--- src/rtl/vga_ctrl.sv ---
// 640x480@60 VGA timing generator: free-running pixel/line counters, active-low
// syncs and a bordered eight-bar colour test pattern, all decoded from the counters.
module vga_ctrl #(
    parameter int unsigned H_ACTIVE = 640,
    parameter int unsigned H_FP     = 16,
    parameter int unsigned H_SYNC   = 96,
    parameter int unsigned H_BP     = 48,
    parameter int unsigned V_ACTIVE = 480,
    parameter int unsigned V_FP     = 10,
    parameter int unsigned V_SYNC   = 2,
    parameter int unsigned V_BP     = 33
) (
    input  logic       clk,
    input  logic       reset,
    output logic [9:0] x,
    output logic [9:0] y,
    output logic       hsync,
    output logic       vsync,
    output logic [3:0] red,
    output logic [3:0] green,
    output logic [3:0] blue
);

    localparam int unsigned H_TOTAL = H_ACTIVE + H_FP + H_SYNC + H_BP;
    localparam int unsigned V_TOTAL = V_ACTIVE + V_FP + V_SYNC + V_BP;
    localparam int unsigned BAR_W   = H_ACTIVE / 8;

    localparam logic [9:0] H_LAST   = 10'(H_TOTAL - 1);
    localparam logic [9:0] V_LAST   = 10'(V_TOTAL - 1);
    localparam logic [9:0] H_ACT    = 10'(H_ACTIVE);
    localparam logic [9:0] V_ACT    = 10'(V_ACTIVE);
    localparam logic [9:0] H_EDGE   = 10'(H_ACTIVE - 1);
    localparam logic [9:0] V_EDGE   = 10'(V_ACTIVE - 1);
    localparam logic [9:0] HS_FIRST = 10'(H_ACTIVE + H_FP);
    localparam logic [9:0] HS_LAST  = 10'(H_ACTIVE + H_FP + H_SYNC - 1);
    localparam logic [9:0] VS_FIRST = 10'(V_ACTIVE + V_FP);
    localparam logic [9:0] VS_LAST  = 10'(V_ACTIVE + V_FP + V_SYNC - 1);

    logic [9:0]  h_cnt_q, h_cnt_d;
    logic [9:0]  v_cnt_q, v_cnt_d;
    logic        active;
    logic        border;
    logic [2:0]  bar;
    logic [11:0] rgb;

    always_ff @(posedge clk or posedge reset) begin
        if (reset) begin
            h_cnt_q <= '0;
            v_cnt_q <= '0;
        end else begin
            h_cnt_q <= h_cnt_d;
            v_cnt_q <= v_cnt_d;
        end
    end

    always_comb begin
        h_cnt_d = h_cnt_q + 10'd1;
        v_cnt_d = v_cnt_q;
        if (h_cnt_q == H_LAST) begin
            h_cnt_d = '0;
            v_cnt_d = (v_cnt_q == V_LAST) ? '0 : v_cnt_q + 10'd1;
        end
    end

    // Bar index by threshold compare against multiples of the bar width.
    always_comb begin
        bar = '0;
        for (int unsigned k = 1; k < 8; k++) begin
            if (h_cnt_q >= 10'(k * BAR_W)) bar = 3'(k);
        end
    end

    always_comb begin
        active = (h_cnt_q < H_ACT) && (v_cnt_q < V_ACT);
        border = (h_cnt_q == '0) || (h_cnt_q == H_EDGE) ||
                 (v_cnt_q == '0) || (v_cnt_q == V_EDGE);
        hsync  = !((h_cnt_q >= HS_FIRST) && (h_cnt_q <= HS_LAST));
        vsync  = !((v_cnt_q >= VS_FIRST) && (v_cnt_q <= VS_LAST));

        case (bar)
            3'd0:    rgb = 12'hFFF;
            3'd1:    rgb = 12'hFF0;
            3'd2:    rgb = 12'h0FF;
            3'd3:    rgb = 12'h0F0;
            3'd4:    rgb = 12'hF0F;
            3'd5:    rgb = 12'hF00;
            3'd6:    rgb = 12'h00F;
            default: rgb = 12'h000;
        endcase
        if (border) rgb = 12'hFFF;
        if (!active) rgb = '0;

        if (reset) begin
            hsync = 1'b1;
            vsync = 1'b1;
            rgb   = '0;
        end
    end

    assign x     = h_cnt_q;
    assign y     = v_cnt_q;
    assign red   = rgb[11:8];
    assign green = rgb[7:4];
    assign blue  = rgb[3:0];

endmodule

--- config.mk ---
export PLATFORM = ihp-sg13g2
export DESIGN_NAME = vga_ctrl
export DESIGN_NICKNAME = d
export VERILOG_FILES = /design/src/rtl/vga_ctrl.sv
export SDC_FILE = /design/constraint.sdc
export NUM_CORES = 1
export LEC_CHECK = 0
export BUFFER_PORTS_ARGS = -buffer_cell sg13g2_buf_2
export CAP_MARGIN = 5
export CORE_MARGIN = 22
export CORE_UTILIZATION = 28
export CTS_BUF_LIST = sg13g2_buf_4
export CTS_CLUSTER_DIAMETER = 200
export DETAILED_ROUTE_END_ITERATION = 16
export GPL_TIMING_DRIVEN = 0
export PLACE_DENSITY = 0.53
export SLEW_MARGIN = 0
export SYNTH_ARGS = -nofsm -noshare
export SYNTH_HDL_FRONTEND = slang
export SYNTH_SLANG_ARGS = --single-unit
export TNS_END_PERCENT = 50
--- constraint.sdc ---
create_clock -name clk -period 1.42 [get_ports clk]
set_input_delay 0.355 -clock clk [delete_from_list [all_inputs] [get_ports clk]]
set_output_delay 0.355 -clock clk [all_outputs]
set_load 0.01 [all_outputs]
==> results by group, run 1 <==
Status
  – Status: complete, but fails checks
  – Failing checks: negative setup slack

Floorplanning
  – # rows: 23
  – Die W: 133 um
  – Io pins: 36
  – Core area: ~0.0077 mm2
  – Die area: roughly 0.018 mm2
  – Die Y: between 100 and 150 um
  – # Taps: 0
  – Initial core utilization: 28.8%

Timing
  – RSZ-0062 raised after global routing: yes
  – Slew HR: between 80 and 90%
  – Final hold vios: 0
  – Max-fanout violation count: 0
  – Crit share post-route: 115%
  – Fmax: 612 MHz
  – Worst-Margin Slew: 291 ps
  – Final setup fails: 12
  – Final min period: roughly 1600 ps
  – Final max-slew violation count: 0
  – Setup Skew: 2.51 ps
  – Final WS setup: -214 ps

Worst setup path
  – Critical path class: reg -> out
  – Arr. time, crit path: roughly 1300 ps
  – Reg-to-Reg Start: x[9]
  – CP top delay family: simple AND/OR/NAND/NOR gates
  – Worst EP required: about 1100 ps
  – Critical-path top delay cell: dfrbpq_2
  – Reg-to-reg endpoint: y[8]
  – Worst path max stage delay: 200 ps
  – Crit-path max FO: 5
  – R2r worst-path depth: 7
  – Critical Path Source Type: flip-flop
  – Worst Setup End Kind: output port
  – Crit-path cells: and4_1 -> buf_8 -> and3_2 -> a22oi_1 -> and3_2 -> a21oi_2 -> buf_1 -> buf_2
  – CP Buf/Inv Count: 3
  – Most frequent cell on the critical path: and3_2
  – R2r setup slk: about 40 ps

Synth
  – Syn Inst Count: 144
  – Cell Area, Synth: ~0.0022 mm2
  – YS warnings: 1
  – Syn_nets: 146
  – Flops & latches, synth: 20
  – Synth unique cells: 28
  – Seq/Total Area, Yosys: between 40% and 50%
  – Syn Area/Cell: about 15 um2

Global route
  – Grt Metal3 use: 6.77%
  – Congestion Overflow GR: 0
  – Global-route wire length before repair: slightly above 8 mm
  – Metal2 Use GR: 9.93%
  – Largest net degree at the start of global routing: 9
  – GR Metal4 Demand/Resource: 0%
  – Vias in the first global route: 1262
  – GR peak layer: Metal2
  – Gr usage total: 4.08%
  – Initial antenna violation count: 0

Layout
  – Most frequent cells in the layout: buf_2, buf_1, nand2_1, dfrbpq_2, xnor2_1
  – Most common cell after layout, fill and taps aside: buf_2
  – Antenna cells: 0
  – Final net count: 213
  – Design Area, Final: approximately 0.0030 mm2
  – Share of cells above drive strength 1: 36.8%
  – Final core occ: 38.5%
  – Final std cells w/o fill: 209
  – Synthesis-to-finish area growth: 33.5%
  – Filler cells: roughly 520

Place
  – Placed inst area: 0.00261 mm2
  – Pre-CTS WS: -271 ps
  – Placer congestion estimate: between 0.5 and 0.6
  – Port Buffers: 35
  – DPL Wire Length: 3.77 mm
  – Placed cell count: 188

Min path
  – Worst hold-check path type: reg -> reg
  – Hold Path End: y[1]
  – WHS Path Cells: 1
  – Critical hold path startpoint: y[1]

Clock tree
  – Count of hold-fix buffers inserted at cts: 0
  – Sink Count: 20
  – CTS tree: done
  – CTS Root Cell: buf_4
  – Clock Pin Slew Worst Setup and Hold Paths: about 40 ps
  – Skew-Pair Late Insertion Delay: approximately 190 ps
  – CTS Buffer Depth: 2
  – Total CTS buffers: 5
  – H-Tree Depth: 2

Power
  – Pwr Density: 352 mW/mm2
  – Overall power: between 0.001 and 0.0015 W
  – VDD IR max: 0.00228 V
  – Lkg Pwr: 309 nW

Drt
  – Drt pass-1 iters: 4
  – Total wire length: 5.33 mm
  – DR vias: between 1000 and 1500
  – Drt wl/cell: 25.5 um
  – Iter 0 DRT Violations: 43
  – Routed Antenna Nets: 0
  – Drc violations: 0
  – Vias per cell: around 5.8

Flow run
  – Max_cap viols: 0
## cell usage after synthesis (all sizes together)
cell type	number	share of area, %
nor2b	6	2.4
mux2	3	2.4
xor2	3	2.0
a22oi	3	1.5
or4	1	0.65
nor3	4	2.0
nor4	3	1.5
buf	16	6.1
a21oi	12	4.9
nand2b	1	0.41
nand2	13	4.2
nand3	7	2.9
or3	3	1.7
xnor2	11	7.2
and3	2	1.1
nor2	7	2.4
o21ai	5	2.0
and4	5	3.3
dfrbpq	20	44
inv	8	2.0
and2	3	1.2
nand3b	2	1.1
nand4	5	2.4
a21o	1	0.57
## final cells by class
cell class                      instances  area (um2)  share of cell area [%]
Buffer                                 16         171                    5.74
Multi-Input combinational cell        100        1110                    37.2
Timing Repair Buffer                   60         575                    19.4
Sequential cell                        20        1000                    33.7
Inverter                                8        45.4                    1.53
Clock buffer                            5        72.6                    2.44
## through the flow
stage / TNS [ps] / hold slack [ps]
floorplan: -228 / 305
global placement: -1440 / 295
global route: -3460 / 349
finish: -2230 / 322
CTS: -2370 / 327
detailed placement: -2420 / 302
## logic make-up after synthesis
family / Yosys count / synth area share, %
XOR/XNOR: 14 / 9.13
flip-flops: 20 / 44.0
buffers and inverters: 24 / 8.07
AO/OA/AOI/OAI: 21 / 8.96
multiplexers: 3 / 2.45
AND/OR/NAND/NOR: 62 / 27.4
## flip-flops by register name, summed over array words and instances, names as in the netlist
signal  count
x          10
y          10
## worst max path at each step
stage	end	cells past startpoint	slack [ps]	from
after CTS	blue[3]	8	-230	x[9]
after global routing	blue[2]	8	-300	x[0]
after global placement	blue[1]	8	-160	x[7]
final	blue[3]	8	-210	x[0]
after detailed placement	blue[3]	9	-270	x[7]
after floorplan	blue[1]	7	-30	x[1]
## worst reg2reg max path, stage delays in order, from the launching register on
cell	delay [ps]
dfrbpq_2	200
buf_8	70
buf_2	120
and2_1	140
nand4_1	290
nor2_2	190
nand4_1	160
xnor2_1	110
## power by group
group          internal [W]  switching, W
Combinational     0.0000153     0.0000235
Sequential         0.000752             0
Clock              0.000129      0.000125
## routing by layer
layer	up-vias	wire (um)
Metal5	-	0
Metal4	0	86
Metal3	17	2370
Metal2	555	2880
Metal1	639	-
## what timing repair did
| item | in CTS | in global routing |
|---|---|---|
| setup buffers | 9 | 7 |
| gates resized for setup | 32 | 8 |
| endpoints found under the hold margin | 0 | 0 |
| pin swaps | 9 | 9 |
| setup endpoints to repair | 14 | 15 |
Note: power is estimated with default switching activity, not from simulation.
==> run 2, diff against run 1 <==
--- a/config.mk
+++ b/config.mk
@@ -8,12 +8,12 @@
 export BUFFER_PORTS_ARGS = -buffer_cell sg13g2_buf_2
 export CAP_MARGIN = 5
 export CORE_MARGIN = 22
-export CORE_UTILIZATION = 28
+export CORE_UTILIZATION = 30
 export CTS_BUF_LIST = sg13g2_buf_4
 export CTS_CLUSTER_DIAMETER = 200
 export DETAILED_ROUTE_END_ITERATION = 16
 export GPL_TIMING_DRIVEN = 0
-export PLACE_DENSITY = 0.53
+export PLACE_DENSITY = 0.56
 export SLEW_MARGIN = 0
 export SYNTH_ARGS = -nofsm -noshare
 export SYNTH_HDL_FRONTEND = slang
==> constraint.sdc (replaced) <==
create_clock -name clk -period 1.42 [get_ports clk]
set_input_delay 0.071 -clock clk [delete_from_list [all_inputs] [get_ports clk]]
set_output_delay 0.071 -clock clk [all_outputs]
set_load 0.01 [all_outputs]
==> run 2 against run 1 <==
Effect of this change: the run now ends clean; sequential share of layout area increased by 0.61 points; clock skew increased by 1.7 ps; register-to-register slack improved by 50 ps; first-iteration DRC count decreased by 2.3%; global-route usage decreased by 0.13 points.
==> results by group, run 2 (synthesized netlist as in run 1, its figures left out) <==
Floorplanning
  – Die area: 0.0169 mm2 (was 0.0177 mm2)
  – # rows: 22 (was 23)
  – Core area: 0.00715 mm2 (was 0.00772 mm2)
  – Io pins: 36 (unchanged)
  – Die W: 130 um (was 133 um)
  – Initial core utilization: 31.2% (was 28.8%)
  – Die Y: 130 um (was 133 um)
  – # Taps: 0 (unchanged)

Worst setup path
  – Arr. time, crit path: 1280 ps (about the same)
  – Worst EP required: 1350 ps (was 1070 ps)
  – Crit-path max FO: 8 (was 5)
  – Worst Setup End Kind: output port (unchanged)
  – Critical Path Source Type: flip-flop (unchanged)
  – Critical path class: reg -> out (unchanged)

Drt
  – Routed Antenna Nets: 0 (unchanged)
  – Drc violations: 0 (unchanged)
  – Drt wl/cell: 23.9 um (was 25.5 um)
  – Iter 0 DRT Violations: 42 (was 43)
  – Drt pass-1 iters: 4 (unchanged)
  – Total wire length: 4.98 mm (was 5.33 mm)
  – Vias per cell: 5.63 (was 5.79)
  – DR vias: 1172 (was 1211)

Power
  – Net Sw Frac: 14.2% (about the same)
  – P_sw: 0.000149 W (was 0.000148 W)
  – Combinational share of power: 3.7% (about the same)
  – Sequential Power Share: 71.9% (about the same)
  – Lkg Pwr: 277 nW (was 309 nW)
  – P_int: 0.000896 W (was 0.000897 W)
  – Clock share of power: 24.4% (was 24.3%)
  – Pwr Density: 359 mW/mm2 (was 352 mW/mm2)
  – VDD IR max: 0.00257 V (was 0.00228 V)

Layout
  – Share of cells above drive strength 1: 33.7% (was 36.8%)
  – Most frequent cells in the layout: buf_2, buf_1, nand2_1 (was buf_2, buf_1, nand2_1, dfrbpq_2, xnor2_1)
  – Area taken by multi-input logic gates: 0.00110 mm2 (was 0.00111 mm2)
  – Final std cells w/o fill: 208 (was 209)
  – Final net count: 212 (was 213)
  – Filler cells: 470 (was 521)
  – Antenna cells: 0 (unchanged)
  – Most common cell after layout, fill and taps aside: buf_2 (unchanged)
  – Register area: 998 um2 (was 0.00100 mm2)
  – Synthesis-to-finish area growth: 30.6% (was 33.5%)
  – Final core occ: 40.7% (was 38.5%)

Timing
  – Max-fanout violation count: 0 (unchanged)
  – Final max-slew violation count: 0 (unchanged)
  – Slew HR: 90.5% (was 88.4%)
  – Final hold vios: 0 (unchanged)
  – Fmax: 741 MHz (was 612 MHz)
  – Crit share post-route: 95.1% (was 115%)
  – Worst-Margin Slew: 239 ps (was 291 ps)
  – Setup Skew: 4.16 ps (was 2.51 ps)
  – Final setup fails: 0 (was 12)
  – Worst hold slack: 304 ps (was 322 ps)
  – RSZ-0062 raised after global routing: yes (unchanged)
  – Final min period: 1350 ps (was 1630 ps)

Clock tree
  – CTS Buffer Depth: 2 (unchanged)
  – Clock Pin Slew Worst Setup and Hold Paths: 40 ps (about the same)
  – H-Tree Depth: 2 (unchanged)
  – Count of hold-fix buffers inserted at cts: 0 (unchanged)
  – CTS tree: done (unchanged)
  – Sink Count: 20 (unchanged)
  – Total CTS buffers: 5 (unchanged)
  – CTS Root Cell: buf_4 (unchanged)
  – Skew-Pair Late Insertion Delay: 190 ps (about the same)

Global route
  – Vias in the first global route: 1205 (was 1262)
  – Initial antenna violation count: 0 (unchanged)
  – Congestion Overflow GR: 0 (unchanged)
  – Largest net degree at the start of global routing: 9 (unchanged)
  – Global-route wire length before repair: 7.60 mm (was 8.05 mm)
  – Gr usage total: 3.96% (was 4.08%)

Status
  – Status: complete, no violations (was complete, but fails checks)

Place
  – Placer congestion estimate: 0.518 (was 0.513)
  – Port Buffers: 35 (unchanged)
  – DPL Wire Length: 3.79 mm (was 3.77 mm)
  – Placed cell count: 188 (unchanged)

Flow run
  – Max_cap viols: 0 (unchanged)

Min path
  – Worst hold-check path type: in -> async (was reg -> reg)
## run 2: area by class of cell
type	count	share of cell area [%]
inverters	8	1.50
flip-flops and latches	20	34.3
plain buffers	14	4.24
clock buffers	5	2.50
repair buffers	61	19.7
multi-input cells	100	37.7
## run 2: metrics by stage
| stage | worst slack [ps] | total power (W) | area (um2) | setup TNS, ps |
|---|---|---|---|---|
| after global placement | 30.8 | 0.000794 | 2540 | 0 |
| after floorplan | 224 | 0.000776 | 2230 | 0 |
| final | 69.6 | 0.00105 | 2910 | 0 |
| after detailed placement | 5.44 | 0.000796 | 2610 | 0 |
| after global routing | -17.5 | 0.00108 | 2910 | -91.9 |
| after CTS | 7.84 | 0.00105 | 2750 | 0 |
## run 2: worst paths after layout
check / startpoint / to / slack [ps] / cells after the start
hold / removal: reset / y[3] / 300 / 3
setup reg to reg: x[0] / y[8] / 90 / 8
setup / recovery: y[0] / red[3] / 70 / 7
max in group asynchronous: reset / y[6] / 800 / 4
hold reg to reg: y[1] / y[1] / 320 / 1
min in group clk: y[1] / y[1] / 320 / 1
## run 2: power by group through the flow
stage	clock network (W)	logic, W	registers [W]
finish	0.000255	0.0000384	0.000752
global route	0.000285	0.0000425	0.000751
CTS	0.000262	0.0000395	0.000751
detailed placement	0	0.0000385	0.000758
global placement	0	0.0000363	0.000758
floorplan	0	0.0000180	0.000758
## run 2: metal layers
metal   global-route usage, %  wire, um  share of wire (%)  vias to the layer above
Metal5                      0         0                  0                        -
Metal4                      0        22               0.44                        0
Metal3                   6.64      2260                 45                       10
Metal2                   9.53      2700                 54                      525
Metal1                      -         -                  -                      637
## run 2: worst max-delay path, cell delays in order, from the launching register on
cell and delay (ps):
dfrbpq_2 230, and4_1 200, nand2_1 100, or3_1 160
and3_2 120, a21oi_2 100, buf_1 90, buf_2 80
## run 2: what timing repair did
action / 4_1_cts / 5_1_grt
gates resized for setup: 16 / 14
endpoints found under the hold margin: 0 / 0
endpoints found under the setup margin: 13 / 12
pin swaps: 0 / 7
setup buffers: 0 / 17
==> run 3, diff against run 2 <==
--- a/config.mk
+++ b/config.mk
@@ -14,6 +14,7 @@
 export DETAILED_ROUTE_END_ITERATION = 16
 export GPL_TIMING_DRIVEN = 0
 export PLACE_DENSITY = 0.56
+export SETUP_SLACK_MARGIN = 0.15
 export SLEW_MARGIN = 0
 export SYNTH_ARGS = -nofsm -noshare
 export SYNTH_HDL_FRONTEND = slang
==> run 3 against run 2 <==
Effect of this change: via count decreased by 2.6%; highest routed layer unchanged; worst setup slack got worse by 31 ps; core utilization increased by 0.051 points; largest power group unchanged; flip-flop and latch count unchanged.
==> results by group, run 3 (synthesized netlist as in run 1, its figures left out) <==
Clock tree
  – Count of hold-fix buffers inserted at cts: 0 (unchanged)
  – CTS Buffer Depth: 2 (unchanged)
  – Skew-Pair Late Insertion Delay: 190 ps (about the same)
  – H-Tree Depth: 2 (unchanged)
  – CTS Root Cell: buf_4 (unchanged)
  – Sink Count: 20 (unchanged)
  – Clock Pin Slew Worst Setup and Hold Paths: 40 ps (about the same)
  – CTS tree: done (unchanged)
  – Total CTS buffers: 5 (unchanged)

Drt
  – Wire length on Metal2: 2.82 mm (was 2.70 mm)
  – DR vias: 1141 (was 1172)
  – Drt pass-1 iters: 4 (unchanged)
  – Metal3 wire length: 2.26 mm (about the same)
  – Iter 0 DRT Violations: 30 (was 42)
  – DR WL Metal4: 19 um (was 22 um)
  – Drc violations: 0 (unchanged)
  – Total wire length: 5.10 mm (was 4.98 mm)
  – Routed Antenna Nets: 0 (unchanged)
  – Drt wl/cell: 24.9 um (was 23.9 um)
  – Vias per cell: 5.57 (was 5.63)

Place
  – Port Buffers: 35 (unchanged)
  – Placer congestion estimate: 0.518 (unchanged)
  – Placed inst area: 0.00261 mm2 (unchanged)
  – DPL Wire Length: 3.79 mm (unchanged)

Worst setup path
  – Reg-to-Reg Start: x[6] (was x[0])
  – Worst EP required: 1350 ps (about the same)
  – Reg-to-reg endpoint: y[2] (was y[8])
  – Worst Setup End Kind: output port (unchanged)
  – Arr. time, crit path: 1310 ps (was 1280 ps)
  – Crit-path max FO: 4 (was 8)
  – Critical path class: reg -> out (unchanged)
  – Critical Path Source Type: flip-flop (unchanged)
  – R2r setup slk: 250 ps (was 90 ps)
  – R2r worst-path depth: 8 (unchanged)

Global route
  – Global-route wire length before repair: 8.04 mm (was 7.60 mm)
  – Largest net degree at the start of global routing: 9 (unchanged)
  – Gr usage total: 4.20% (was 3.96%)
  – Vias in the first global route: 1248 (was 1205)
  – Initial antenna violation count: 0 (unchanged)
  – Congestion Overflow GR: 0 (unchanged)

Floorplanning
  – Initial core utilization: 31.2% (unchanged)
  – Io pins: 36 (unchanged)
  – Die W: 130 um (unchanged)
  – Die area: 0.0169 mm2 (unchanged)
  – # rows: 22 (unchanged)
  – Core area: 0.00715 mm2 (unchanged)
  – # Taps: 0 (unchanged)
  – Die Y: 130 um (unchanged)

Layout
  – Final net count: 209 (was 212)
  – Most frequent cells in the layout: buf_2, buf_1, nand2_1 (unchanged)
  – Antenna cells: 0 (unchanged)
  – Most common cell after layout, fill and taps aside: buf_2 (unchanged)
  – Final core occ: 40.8% (was 40.7%)
  – Synthesis-to-finish area growth: 30.8% (was 30.6%)
  – Filler cells: 462 (was 470)
  – Share of cells above drive strength 1: 35.6% (was 33.7%)
  – Design Area, Final: 0.00291 mm2 (about the same)

Timing
  – Setup Skew: 3.98 ps (was 4.16 ps)
  – Max-fanout violation count: 0 (unchanged)
  – Crit share post-route: 97.3% (was 95.1%)
  – Worst-Margin Slew: 237 ps (was 239 ps)
  – Fmax: 724 MHz (was 741 MHz)
  – Final setup fails: 0 (unchanged)
  – RSZ-0062 raised after global routing: yes (unchanged)
  – Final max-slew violation count: 0 (unchanged)
  – Final min period: 1380 ps (was 1350 ps)
  – Final hold vios: 0 (unchanged)
  – Worst hold slack: 290 ps (was 304 ps)
  – Slew HR: 90.6% (was 90.5%)

Power
  – Pwr Density: 359 mW/mm2 (about the same)
  – VDD IR max: 0.00216 V (was 0.00257 V)
  – Lkg Pwr: 279 nW (was 277 nW)

Status
  – Status: complete, no violations (unchanged)

Flow run
  – Max_cap viols: 0 (unchanged)

Min path
  – Worst hold-check path type: in -> async (unchanged)
## run 3: power by group
| group | switching [W] | total [W] | internal (W) |
|---|---|---|---|
| Clock | 0.000127 | 0.000256 | 0.000129 |
| Sequential | 0 | 0.000752 | 0.000752 |
| Combinational | 0.0000227 | 0.0000380 | 0.0000153 |
## run 3: layout make-up
| class | count | area (um2) | share of cell area [%] |
|---|---|---|---|
| multi-input cells | 100 | 1100 | 37.7 |
| repair buffers | 56 | 544 | 18.7 |
| flip-flops and latches | 20 | 998 | 34.3 |
| plain buffers | 16 | 156 | 5.36 |
| clock buffers | 5 | 72.6 | 2.49 |
| inverters | 8 | 43.5 | 1.50 |
## run 3: how the worst max path moves through the flow
stage	from	to	slack (ps)	cells past startpoint
global placement	x[1]	y[8]	30	6
detailed placement	x[6]	y[8]	5	7
floorplan	x[1]	y[8]	220	6
finish	x[9]	red[3]	40	8
CTS	x[9]	red[2]	60	8
global route	x[9]	red[2]	-20	8
## run 3: repair_timing
item,4_1_cts,5_1_grt
pin swaps,6,4
setup buffers,10,2
endpoints found under the setup margin,18,18
resized for setup,29,3
hold endpoints to repair,0,0
## run 3: per-stage QoR
step                      total power (W)  setup TNS (ps)  setup slack, ps  std cells
after global placement           0.000794               0             30.8        179
after detailed placement         0.000796               0             5.44        188
after floorplan                  0.000776               0              224        144
final                             0.00105               0             38.7        205
after global routing              0.00108            -136            -20.9        205
after CTS                         0.00105               0             60.4        203
## run 3: worst max-delay path, stage by stage, from the launching register on
cell and delay [ps]:
dfrbpq_2 200, buf_8 70, or4_1 200, nor4_2 130, a22oi_1 110, and3_2 130, a21oi_2 110, buf_1 90
buf_2 80
## run 3: layer usage
layer	global-route usage (%)	part of all wire [%]
Metal5	0	0
Metal2	10.4	55
Metal4	0	0.37
Metal3	6.85	44
